--- src/rtl/apb_lsu_pkg.sv ---
// apb_lsu_pkg: shared types for the APB load/store unit.
//   lsu_state_t : controller states
//   lsu_size_t  : request size codes (byte, half, word, dword)
//   lsu_err_t   : response error codes
//   size_bits() : number of data bits covered by a size code
package apb_lsu_pkg;

  typedef enum logic [1:0] {
    IDLE   = 2'b00,
    SETUP  = 2'b01,
    ACCESS = 2'b10,
    RESP   = 2'b11
  } lsu_state_t;

  typedef enum logic [1:0] {
    SZ_B = 2'b00,
    SZ_H = 2'b01,
    SZ_W = 2'b10,
    SZ_D = 2'b11
  } lsu_size_t;

  typedef enum logic [1:0] {
    ERR_OK    = 2'b00,
    ERR_PERR  = 2'b01,
    ERR_TMO   = 2'b10,
    ERR_ALIGN = 2'b11
  } lsu_err_t;

  function automatic int unsigned size_bits(input logic [1:0] size);
    return 32'd8 << size;
  endfunction

endpackage

--- src/rtl/apb_lsu_lane_align.sv ---
// lsu_lane_align: combinational byte-lane steering for apb_lsu.
//   Write side (from the incoming request):
//     w_off, w_size, w_data -> mask_lo/mask_hi (beat 1 / beat 2 strobes),
//                              wdata_lo/wdata_hi (beat 1 / beat 2 bus data)
//   Read side (from the registered request and captured bus data):
//     r_off, r_size, r_unsigned, rd_lo (beat 1 word), rd_hi (beat 2 word)
//                           -> rd_ext (right-aligned, sign/zero extended)
module lsu_lane_align
  import apb_lsu_pkg::*;
#(
  parameter int DATA_WIDTH = 32,
  localparam int NB = DATA_WIDTH / 8,
  localparam int OW = $clog2(DATA_WIDTH / 8)
) (
  input  logic [OW-1:0]         w_off,
  input  logic [1:0]            w_size,
  input  logic [DATA_WIDTH-1:0] w_data,
  output logic [NB-1:0]         mask_lo,
  output logic [NB-1:0]         mask_hi,
  output logic [DATA_WIDTH-1:0] wdata_lo,
  output logic [DATA_WIDTH-1:0] wdata_hi,
  input  logic [OW-1:0]         r_off,
  input  logic [1:0]            r_size,
  input  logic                  r_unsigned,
  input  logic [DATA_WIDTH-1:0] rd_lo,
  input  logic [DATA_WIDTH-1:0] rd_hi,
  output logic [DATA_WIDTH-1:0] rd_ext
);

  logic [2*NB-1:0]         mask_wide;
  logic [2*DATA_WIDTH-1:0] wdata_wide;
  logic [2*DATA_WIDTH-1:0] rd_cat;
  logic                    sign;
  int unsigned             nbits;

  // Strobes and data are built two bus words wide; the upper word is what
  // spills over into the second beat of a split access.
  always_comb begin
    mask_wide  = ((2*NB)'(1) << (4'd1 << w_size)) - (2*NB)'(1);
    mask_wide  = mask_wide << w_off;
    mask_lo    = mask_wide[NB-1:0];
    mask_hi    = mask_wide[2*NB-1:NB];
    wdata_wide = {{DATA_WIDTH{1'b0}}, w_data} << {w_off, 3'b000};
    wdata_lo   = wdata_wide[DATA_WIDTH-1:0];
    wdata_hi   = wdata_wide[2*DATA_WIDTH-1:DATA_WIDTH];
  end

  // Concatenating beat 2 above beat 1 and shifting down by the offset puts
  // the beat-2 lanes directly above the beat-1 lanes.
  always_comb begin
    rd_cat = {rd_hi, rd_lo} >> {r_off, 3'b000};
    nbits  = size_bits(r_size);
    case (r_size)
      2'b00:   sign = rd_cat[7];
      2'b01:   sign = rd_cat[15];
      2'b10:   sign = rd_cat[31];
      default: sign = rd_cat[63];
    endcase
    rd_ext = '0;
    for (int unsigned i = 0; i < DATA_WIDTH; i++) begin
      rd_ext[i] = (i < nbits) ? rd_cat[i] : (sign & ~r_unsigned);
    end
  end

endmodule

--- src/rtl/apb_lsu.sv ---
// apb_lsu: APB load/store unit. Runs one load or store at a time as one or
// two APB transfers, with lane steering, load extension and error reporting.
//   clk, rts                 : clock, synchronous active-high reset
//   req_valid/req_ready      : request handshake
//   req_write/size/unsigned  : store flag, size code, zero-extend flag
//   req_addr, req_wdata      : byte address, right-aligned store data
//   rsp_valid/rdata/err      : one-cycle completion with data and error code
//   APB_*                    : APB requester (psel/penable/pwrite/paddr/
//                              pdata/pstb out; prdata/pready/perr in)
module apb_lsu
  import apb_lsu_pkg::*;
#(
  parameter int ADDR_WIDTH      = 32,
  parameter int DATA_WIDTH      = 32,
  parameter int SPLIT_UNALIGNED = 1,
  parameter int TIMEOUT_CYCLES  = 256
) (
  input  logic                    clk,
  input  logic                    rts,
  input  logic                    req_valid,
  output logic                    req_ready,
  input  logic                    req_write,
  input  logic [1:0]              req_size,
  input  logic                    req_unsigned,
  input  logic [ADDR_WIDTH-1:0]   req_addr,
  input  logic [DATA_WIDTH-1:0]   req_wdata,
  output logic                    rsp_valid,
  output logic [DATA_WIDTH-1:0]   rsp_rdata,
  output logic [1:0]              rsp_err,
  output logic [ADDR_WIDTH-1:0]   APB_paddr,
  output logic [DATA_WIDTH-1:0]   APB_pdata,
  input  logic [DATA_WIDTH-1:0]   APB_prdata,
  output logic                    APB_psel,
  output logic                    APB_penable,
  output logic                    APB_pwrite,
  output logic [DATA_WIDTH/8-1:0] APB_pstb,
  input  logic                    APB_pready,
  input  logic                    APB_perr
);

  localparam int NB = DATA_WIDTH / 8;
  localparam int OW = $clog2(NB);
  localparam int TW = (TIMEOUT_CYCLES > 1) ? $clog2(TIMEOUT_CYCLES) : 1;
  localparam logic [TW-1:0] TMO_LAST = TW'((TIMEOUT_CYCLES > 0) ? TIMEOUT_CYCLES - 1 : 0);

  lsu_state_t state, state_n;
  logic                  beat, beat_n;
  logic                  r_write, r_write_n;
  logic [1:0]            r_size, r_size_n;
  logic                  r_unsigned, r_unsigned_n;
  logic [OW-1:0]         r_off, r_off_n;
  logic [NB-1:0]         r_mask_hi, r_mask_hi_n;
  logic [DATA_WIDTH-1:0] r_wdata_hi, r_wdata_hi_n;
  logic [DATA_WIDTH-1:0] r_rd_lo, r_rd_lo_n;
  logic [TW-1:0]         tmo_cnt, tmo_cnt_n;

  logic                  psel_n, penable_n, pwrite_n;
  logic [ADDR_WIDTH-1:0] paddr_n;
  logic [DATA_WIDTH-1:0] pdata_n;
  logic [NB-1:0]         pstb_n;
  logic                  rsp_valid_n;
  logic [DATA_WIDTH-1:0] rsp_rdata_n;
  logic [1:0]            rsp_err_n;

  logic [NB-1:0]         mask_lo, mask_hi;
  logic [DATA_WIDTH-1:0] wdata_lo, wdata_hi, rd_ext;
  logic [DATA_WIDTH-1:0] rd_lo, rd_hi;
  logic                  fault;

  assign req_ready = (state == IDLE) && !rts;

  // On a single-beat read the live bus word is beat 1; on the second beat the
  // stored first word is beat 1 and the live word supplies the upper lanes.
  assign rd_lo = beat ? r_rd_lo : APB_prdata;
  assign rd_hi = beat ? APB_prdata : '0;

  lsu_lane_align #(.DATA_WIDTH(DATA_WIDTH)) u_align (
    .w_off      (req_addr[OW-1:0]),
    .w_size     (req_size),
    .w_data     (req_wdata),
    .mask_lo    (mask_lo),
    .mask_hi    (mask_hi),
    .wdata_lo   (wdata_lo),
    .wdata_hi   (wdata_hi),
    .r_off      (r_off),
    .r_size     (r_size),
    .r_unsigned (r_unsigned),
    .rd_lo      (rd_lo),
    .rd_hi      (rd_hi),
    .rd_ext     (rd_ext)
  );

  assign fault = (req_size > 2'(OW)) || ((SPLIT_UNALIGNED == 0) && (|mask_hi));

  always_ff @(posedge clk) begin
    if (rts) begin
      state       <= IDLE;
      beat        <= 1'b0;
      r_write     <= 1'b0;
      r_size      <= '0;
      r_unsigned  <= 1'b0;
      r_off       <= '0;
      r_mask_hi   <= '0;
      r_wdata_hi  <= '0;
      r_rd_lo     <= '0;
      tmo_cnt     <= '0;
      APB_psel    <= 1'b0;
      APB_penable <= 1'b0;
      APB_pwrite  <= 1'b0;
      APB_paddr   <= '0;
      APB_pdata   <= '0;
      APB_pstb    <= '1;
      rsp_valid   <= 1'b0;
      rsp_rdata   <= '0;
      rsp_err     <= ERR_OK;
    end else begin
      state       <= state_n;
      beat        <= beat_n;
      r_write     <= r_write_n;
      r_size      <= r_size_n;
      r_unsigned  <= r_unsigned_n;
      r_off       <= r_off_n;
      r_mask_hi   <= r_mask_hi_n;
      r_wdata_hi  <= r_wdata_hi_n;
      r_rd_lo     <= r_rd_lo_n;
      tmo_cnt     <= tmo_cnt_n;
      APB_psel    <= psel_n;
      APB_penable <= penable_n;
      APB_pwrite  <= pwrite_n;
      APB_paddr   <= paddr_n;
      APB_pdata   <= pdata_n;
      APB_pstb    <= pstb_n;
      rsp_valid   <= rsp_valid_n;
      rsp_rdata   <= rsp_rdata_n;
      rsp_err     <= rsp_err_n;
    end
  end

  // All bus and response outputs are registered; this block computes their
  // values for the state being entered, so rsp_valid is high exactly in RESP.
  always_comb begin
    state_n      = state;
    beat_n       = beat;
    r_write_n    = r_write;
    r_size_n     = r_size;
    r_unsigned_n = r_unsigned;
    r_off_n      = r_off;
    r_mask_hi_n  = r_mask_hi;
    r_wdata_hi_n = r_wdata_hi;
    r_rd_lo_n    = r_rd_lo;
    tmo_cnt_n    = tmo_cnt;
    psel_n       = APB_psel;
    penable_n    = APB_penable;
    pwrite_n     = APB_pwrite;
    paddr_n      = APB_paddr;
    pdata_n      = APB_pdata;
    pstb_n       = APB_pstb;
    rsp_valid_n  = 1'b0;
    rsp_rdata_n  = '0;
    rsp_err_n    = ERR_OK;

    unique case (state)
      IDLE: begin
        if (req_valid) begin
          r_write_n    = req_write;
          r_size_n     = req_size;
          r_unsigned_n = req_unsigned;
          r_off_n      = req_addr[OW-1:0];
          r_mask_hi_n  = mask_hi;
          r_wdata_hi_n = wdata_hi;
          beat_n       = 1'b0;
          if (fault) begin
            state_n     = RESP;
            rsp_valid_n = 1'b1;
            rsp_err_n   = ERR_ALIGN;
          end else begin
            state_n   = SETUP;
            psel_n    = 1'b1;
            penable_n = 1'b0;
            pwrite_n  = req_write;
            paddr_n   = {req_addr[ADDR_WIDTH-1:OW], {OW{1'b0}}};
            pdata_n   = wdata_lo;
            pstb_n    = req_write ? mask_lo : '1;
          end
        end
      end

      SETUP: begin
        state_n   = ACCESS;
        penable_n = 1'b1;
        tmo_cnt_n = '0;
      end

      ACCESS: begin
        if (APB_pready) begin
          if (APB_perr) begin
            state_n     = RESP;
            psel_n      = 1'b0;
            penable_n   = 1'b0;
            rsp_valid_n = 1'b1;
            rsp_err_n   = ERR_PERR;
          end else if (!beat && (|r_mask_hi)) begin
            state_n   = SETUP;
            beat_n    = 1'b1;
            penable_n = 1'b0;
            r_rd_lo_n = APB_prdata;
            paddr_n   = APB_paddr + ADDR_WIDTH'(NB);
            pdata_n   = r_wdata_hi;
            pstb_n    = r_write ? r_mask_hi : '1;
          end else begin
            state_n     = RESP;
            psel_n      = 1'b0;
            penable_n   = 1'b0;
            rsp_valid_n = 1'b1;
            rsp_rdata_n = r_write ? '0 : rd_ext;
          end
        end else if ((TIMEOUT_CYCLES != 0) && (tmo_cnt == TMO_LAST)) begin
          state_n     = RESP;
          psel_n      = 1'b0;
          penable_n   = 1'b0;
          rsp_valid_n = 1'b1;
          rsp_err_n   = ERR_TMO;
        end else begin
          tmo_cnt_n = tmo_cnt + 1'b1;
        end
      end

      RESP: begin
        state_n = IDLE;
      end

      default: begin
        state_n = IDLE;
      end
    endcase
  end

endmodule
--- config.mk ---
export PLATFORM = ihp-sg13g2
export DESIGN_NAME = apb_lsu
export DESIGN_NICKNAME = d
export VERILOG_FILES = /design/src/rtl/apb_lsu_pkg.sv /design/src/rtl/apb_lsu_lane_align.sv /design/src/rtl/apb_lsu.sv
export SDC_FILE = /design/constraint.sdc
export NUM_CORES = 1
export LEC_CHECK = 0
export ABC_CLOCK_PERIOD_IN_PS = 1450
export BUFFER_PORTS_ARGS = -buffer_cell sg13g2_buf_2
export CORE_MARGIN = 20
export CORE_UTILIZATION = 50
export DETAILED_ROUTE_END_ITERATION = 10
export PLACE_DENSITY = 0.74
export SLEW_MARGIN = 20
export SYNTH_ARGS = -nofsm -noshare
export SYNTH_HDL_FRONTEND = slang
export SYNTH_SLANG_ARGS = --single-unit
--- constraint.sdc ---
create_clock -name clk -period 1.45 [get_ports clk]
set_input_delay 0 -clock clk [delete_from_list [all_inputs] [get_ports clk]]
set_output_delay 0 -clock clk [all_outputs]
set_load 0.02 [all_outputs]
==> summary by stage, run 1 <==
Global route
The final global-route overflow total is 0. The first global-routing pass estimated approximately 75000 µm of wire. The maximum number of pins on one net before global-route repair is 17.

The initial antenna violation count came to 0. Global routing used a little under an eighth of the available tracks. The number of global-route vias before repair is 10.7k.

Timing
The slew at the pin with the worst max-slew slack is between 0.4 and 0.5 ns. The final critical delay including setup and external delays is 1.38 ns. Dividing the final minimum period by the clock period gives roughly 95%. The worst pin sits at a relative slew slack of between 80 and 90%. The max-fanout violation count came to 1.

The final-report max-slew violation count is 0. The maximum operating frequency is between 700 and 800 MHz. Across the routed clock network, the largest skew measured is 0.00588 ns. The final hold violation count is 0. The number of setup violations in the final report is 0.

Place
In this run, placement finished with an instance count of 1639. The number of I/O port buffers is 209. The HPWL after detailed placement is 38500 µm. The congestion estimate from routability-driven global placement came to 0.584.

Route
In the routed design, unresolved DRC markers number 0. The count of nets left with antenna violations once routing finished came out at 0. The detailed router finished its first iteration with 720 violations. Using the TritonRoute via totals, the vias-per-cell ratio works out to ~5.9.

The via total after detailed routing is 10.7k. After detailed routing, the total wire length is approximately 50000 µm. Dividing the detail-routed wire length by the instance count gives about 28 µm.

The detailed-router iteration count before antenna repair is 5.

Final layout
The fraction of final layout cells with drive strength greater than 1 is about 17%. In the final layout, flip-flops and latches occupy 8870 µm². The number of fill cells in the layout is 1695. The library cells used most frequently in the layout, excluding fill and tap cells, are sg13g2_buf_2 (231), sg13g2_tiehi (181), sg13g2_dfrbpq_1 (180). The area growth from synthesis to layout is 36.2%. Leaving out fill and tap cells, the most frequent cell in the layout is sg13g2_buf_2.

Summing all multi-input logic gate instances after layout gives 8910 µm². The number of nets at the end of the flow is ~1.9k. The final non-filler cell total is 1806. The diode insertion count for antenna repair is 0.

Synthesis
Counting flops and latches in the post-synthesis netlist gives 181. The post-synthesis cell type count is 36. Of the synthesized area, sequential elements account for 46.5%.

For this run, the leading register cell type out of synthesis is sg13g2_dfrbpq_1. The cell count after synthesis came out at approximately 1.2k. Each instance of the synthesized netlist takes up on average between 15 and 20 µm².

For this run, the number of Yosys warnings is 1. The netlist area before placement is approximately 19000 µm². Summed over its instances, the top area cell type makes up a little under half of the synthesized netlist area. In the post-synthesis netlist, the biggest area contributors are sg13g2_dfrbpq_1 (46%), sg13g2_mux2_1 (7.7%), sg13g2_a21oi_1 (6.0%), sg13g2_nand2_1 (5.6%), sg13g2_nor2_1 (4.3%). The cell accounting for the most synthesized area is sg13g2_dfrbpq_1.

Clock network
The buffer levels on the longest clock path is 3. CTS placed an instance of sg13g2_buf_8 at the clock tree root. The clock transition time at the flip-flop clock pins of the worst setup and hold paths is 0.03 ns. The TritonCTS clock tree is built. TritonCTS created a little under 50 clock buffers. The clock net sink count is 181. Clock latency on the worst-skew pair, taken at its later pin, is ~0.37 ns. The CTS H-tree depth is 5.

Floorplanning
The region available for standard cell placement spans 36800 µm². In this run the horizontal extent of the chip is 235 µm. The area of the die is approximately 55000 µm². Measured along the y axis, the die boundary spans between 200 and 250 µm.

The initialized floorplan defines 50 standard-cell rows. The starting utilization of the core area is slightly above 50%. The number of primary I/O pins is 212. The design received a total of 0 well taps at floorplan.

Critical path
STA puts the critical path data arrival time at around 1.6 ns. The largest fanout on the critical path is 7. The critical register-to-register path endpoint is rsp_rdata[26]. The beginning of the critical path is state[0]. The startpoint identified for the worst register-to-register timing path is state[0].

The worst setup path is captured at a flop. Across all register-to-register paths, the minimum setup slack is 0.07 ns. Counting cells, the worst reg-to-reg path comes to 6.

The required time of the worst setup path is around 1.7 ns. The startpoint type of the worst setup path is a flop. By startpoint and endpoint, the worst setup path is classified as reg2reg.

Power
In this run the power density over the cells is roughly 540 nW/µm². The total leakage power is slightly below 900 nW. VDD sags by at most ~0.0065 V. The power after layout is ~14 mW.

Min path
The hold path startpoint is req_wdata[13]. The type of the tightest min-delay check is in2reg. The worst hold path was traced through 5 stages.

The worst hold path terminates at APB_pdata[21].

Outcome
The checks that failed: max-fanout violations. The run finished, with violations left.

Job
The max capacitance violation total is 0.
==> per-stage QoR <==
step | area (µm²) | utilization (%) | TNS, ns | hold slack [ns] | setup WS, ns
after global routing | 26000 | 70.6 | -0.0109 | 0.0359 | -0.00333
after floorplan | 20400 | - | 0 | 0.106 | 0.157
after detailed placement | 22600 | 61.4 | -0.0521 | 0.192 | -0.0232
final | 26000 | 70.6 | 0 | 0.0278 | 0.0701
after global placement | 22600 | 61.4 | 0 | 0.185 | 0.0445
after CTS | 25900 | 70.2 | 0 | 0.00509 | 0.00361
==> final cells by class <==
class / instances / share of cell area [%]
Clock inverter: 11 / 0.230
Tie cell: 183 / 5.11
Sequential cell: 181 / 34.1
Clock buffer: 49 / 5.79
Timing Repair Buffer: 489 / 19.6
Inverter: 40 / 0.838
Multi-Input combinational cell: 853 / 34.3
==> critical path, stage by stage, from the launching register on <==
cell,delay (ns)
sg13g2_dfrbpq_1,0.20
sg13g2_nand3b_1,0.22
sg13g2_or4_1,0.24
sg13g2_or2_1,0.13
sg13g2_or2_1,0.16
sg13g2_buf_1,0.17
sg13g2_o21ai_1,0.13
==> report_power, final <==
part | total [mW] | internal, mW | switching (mW)
Combinational | 1.93 | 0.856 | 1.08
Clock | 4.93 | 3.30 | 1.63
Sequential | 7.24 | 7.11 | 0.137
Total | 14.1 | 11.3 | 2.84
==> repair_timing <==
| item | 4_1_cts | 5_1_grt |
|---|---|---|
| hold buffers | 102 | 0 |
| pin swaps | 0 | 4 |
| setup buffers | 0 | 5 |
| endpoints found under the hold margin | 133 | 0 |
| endpoints found under the setup margin | 7 | 67 |
| gates resized for setup | 1 | 17 |
==> Yosys cell counts, types with 11 or more instances <==
master and number:
sg13g2_a21oi_1 126, sg13g2_a221oi_1 33, sg13g2_a22oi_1 51, sg13g2_and2_1 23
sg13g2_buf_1 67, sg13g2_buf_2 37, sg13g2_buf_4 12, sg13g2_dfrbpq_1 181
sg13g2_inv_1 40, sg13g2_mux2_1 81, sg13g2_mux4_1 11, sg13g2_nand2_1 148
sg13g2_nand2b_1 11, sg13g2_nand3_1 41, sg13g2_nand4_1 14, sg13g2_nor2_1 112
sg13g2_nor3_1 43, sg13g2_nor4_1 24, sg13g2_o21ai_1 63, sg13g2_or2_1 19
==> kinds of logic after synthesis <==
| family | Yosys count | share of synthesized area (%) |
|---|---|---|
| buffers and inverters | 160 | 7.08 |
| DFF | 181 | 46.5 |
| muxes | 92 | 9.90 |
| other | 2 | 0.0761 |
| AOI/OAI and AO/OA | 284 | 15.1 |
| xor gates and xnor gates | 3 | 0.228 |
| and+or+nand+nor | 474 | 21.1 |
==> sequential cells by signal (all words and copies together) (netlist names) <==
register	flops
rsp_valid	1
APB_pstb	4
APB_paddr	30
r_off	2
state	2
APB_pdata	32
rsp_err	2
r_unsigned	1
rsp_rdata	32
r_size	2
APB_pwrite	1
beat	1
r_write	1
r_rd_lo	32
APB_psel	1
tmo_cnt	8
r_wdata_hi	24
APB_penable	1
r_mask_hi	4
==> worst max-delay path by stage <==
stage	slack (ns)	cells after the start	to
finish	0.07	6	rsp_rdata[26]
global route	-0.003	7	APB_paddr[6]
global placement	0.04	6	APB_paddr[16]
floorplan	0.16	10	rsp_rdata[16]
CTS	0.004	10	APB_pdata[22]
detailed placement	-0.02	10	APB_pdata[22]
==> layer usage <==
layer | vias to the layer above | track usage, % | wire, µm
Metal4 | 8 | 0.784 | 3180
Metal2 | 4873 | 30.8 | 26300
Metal1 | 5397 | - | -
Metal3 | 446 | 17.0 | 20600
Metal5 | - | 0 | 41
Power figures use the tool's default switching activity.
==> inputs of run 2 (changes only) <==
PLACE_DENSITY = 0.73   (was 0.74)
==> run 2 against run 1 <==
Net effect: the flow still finishes with violations (max-fanout violations); die area unchanged; global-route usage is 0.063 points higher; via count is 1.7% higher; cell count decreased by 0.28%; register-to-register slack about the same; largest cell class unchanged.
==> summary by stage, run 2 (synthesis results as in run 1) <==
Final layout
Summing all non-filler instances in the final layout gives an area of about 26000 µm². The largest registers in the layout are APB_pdata x32, r_rd_lo x32, rsp_rdata x32. Fill cells in the final layout number ~1.7k.

Cells with a size suffix above 1 make up 17.4% of the layout. The number of nets at the end of the flow is ~1.9k. The most common library cell in the layout ignoring fill and taps is sg13g2_buf_2. The repair_antennas step left the layout with diodes totalling 0. In the layout the commonest cells are sg13g2_buf_2 (239), sg13g2_tiehi (181), sg13g2_dfrbpq_1 (180). Relative to the synthesized area, the layout overhead comes to 36.1%.

Timing
Setup repair after global routing left no endpoint under its margin. For the final database, setup skew stands at approximately 0.0076 ns. The relative max-transition margin is between 80% and 90%. The final critical delay including setup and external delays is about 1.4 ns. The max-fanout violation count is 1.

Setup violations remaining at the end of the flow were counted as 0. The maximum operating frequency is 720 MHz. The final worst-path cycle share is 95.8%. The final hold violation count is 0.

The final-report max-slew violation count is 0. For the pin with the worst max-slew slack, the measured transition is 0.430 ns.

Route
The routed layout has 10.9k vias. For this run, design rule violations remaining after detail routing come to 0. The routed wire length on Metal3 is between 20000 and 25000 µm. The per-cell routed wire length is ~28 µm. The post-route antenna net violation count is 0. In the detailed route, the total length drawn on Metal4 is roughly 2800 µm. The initial detailed-routing violation count is around 870. The detail-routed via count per cell is roughly 6.

The detailed-route wire length is 50100 µm. The detailed-router iteration count before antenna repair is 5. The detailed router put a total of 26300 µm of wire on Metal2.

Clock network
TritonCTS built the clock tree. The longest clock path from root to sink contains 3 buffers. The master cell of the clock root buffer is sg13g2_buf_8. The clock network latency to the later pin of the worst-skew pair is 0.38 ns. The clock net sink count is around 180. Clock tree synthesis inserted a total of slightly below 50 buffers.

The clock transition time at the flip-flop clock pins of the worst setup and hold paths is 0.03 ns. The H-tree generated during clock tree synthesis spans 5 levels.

Floorplanning
The floorplan step set the die width to ~240 µm. After floorplanning, the core was divided into 50 placement rows. The die covers ~55000 µm².

In this run the standard cell core region covers 36800 µm². The floorplan step set the die height to ~240 µm. The flow inserted 0 tap cells. For this configuration, the core starts out at a cell density of about 52%. The number of primary I/O pins is 212.

Place
During placement, the flow inserted port buffers numbering roughly 210. The placed instances occupy a cell area of 22600 µm². Routability-driven placement finished with a final weighted congestion of approximately 0.60.

Once detailed placement completed, the half-perimeter wirelength came to 38600 µm.

Power
The analysis attributes to cell leakage a power of 868 nW. The power after layout is approximately 14 mW. The total power per unit cell area is approximately 540 nW/µm². The worst-case IR drop observed on VDD is roughly 0.013 V.

Critical path
The startpoint type of the worst setup path is a flop. The largest fanout on the critical path is 7. The setup check on the worst reg-to-reg path leaves a slack of 0.06 ns. The critical path capture point type is a flop. The critical path is of the reg2reg type. STA puts the critical path data required time at 1.69 ns. STA puts the critical path data arrival time at 1.63 ns. The startpoint identified for the worst register-to-register timing path is r_off[0]. The length in cells of the worst reg-to-reg path is 6.

The critical register-to-register path endpoint is rsp_rdata[5].

Global route
Entering global routing, the biggest net connects 17 pins. The global-route wire length before repair is 76500 µm. The total routing usage reported by global routing is between 10% and 20%. The number of global-route vias before repair is roughly 11k.

The initial antenna violation count is 0. The total overflow left after global routing is 0.

Outcome
The flow ran to the end, but the final reports show violations. The checks that failed: max-fanout violations.

Min path
The worst min-delay path endpoint is APB_pdata[21]. The type of the tightest min-delay check is in2reg. The worst hold path begins at req_wdata[13]. The worst hold path depth is 5.

Job
Across the run, the number of max-cap violations was 0.
[run 2: changes by cell type in the layout (fill, tap and decap cells not counted), sizes merged]
cell and change:
buf -7, dlygate4sd3 +2
[run 2: timing repair]
action / in CTS / in global routing
gates resized for setup: 2 / 11
hold buffers: 104 / 0
pin swaps: 0 / 2
setup endpoints to repair: 4 / 43
setup buffers: 0 / 1
endpoints found under the hold margin: 133 / 0
[run 2: cell type report]
type,instances,area (µm²),share of cell area (%)
Multi-Input combinational cell,853,8890,34.2
Clock buffer,49,1500,5.79
Tie cell,183,1330,5.11
Inverter,40,218,0.838
Sequential cell,181,8870,34.1
Timing Repair Buffer,484,5110,19.7
Clock inverter,11,59.9,0.231
[run 2: through the flow]
stage          util (%)  hold WS (ns)  cells  worst slack, ns  TNS [ns]
2_1_floorplan         -         0.106   1377            0.157         0
3_3_place_gp       61.5         0.187   1636           0.0362         0
3_5_place_dp       61.5         0.189   1636          -0.0182   -0.0301
4_1_cts            70.3       0.00171   1800           0.0206         0
5_1_grt            70.5        0.0480   1801          0.00411         0
6_report           70.5        0.0278   1801           0.0615         0
[run 2: routing by layer]
layer	track usage [%]	share of wire, %
Metal3	17.4	42
Metal5	0	0.074
Metal2	30.8	53
Metal4	0.578	5.6
[run 2: how the worst max path moves through the flow]
stage / startpoint / endpoint / slack (ns) / cells past startpoint
floorplan: state[0] / rsp_rdata[16] / 0.16 / 10
global placement: beat / rsp_rdata[12] / 0.04 / 8
detailed placement: beat / rsp_rdata[12] / -0.02 / 8
CTS: state[1] / APB_pdata[10] / 0.02 / 8
global route: r_off[0] / rsp_rdata[5] / 0.004 / 6
finish: r_off[0] / rsp_rdata[5] / 0.06 / 6
[run 2: report_power, final]
part / internal, mW / total (mW) / switching (mW)
combinational: 0.860 / 1.94 / 1.08
sequential: 7.11 / 7.25 / 0.139
clock: 3.30 / 4.92 / 1.63
[run 2: critical path, cell delays in order (launching register included)]
cell             delay [ns]
sg13g2_dfrbpq_1        0.28
sg13g2_buf_1           0.20
sg13g2_buf_2           0.19
sg13g2_buf_1           0.19
sg13g2_mux4_1          0.26
sg13g2_nand2_1         0.05
sg13g2_a21oi_1         0.09
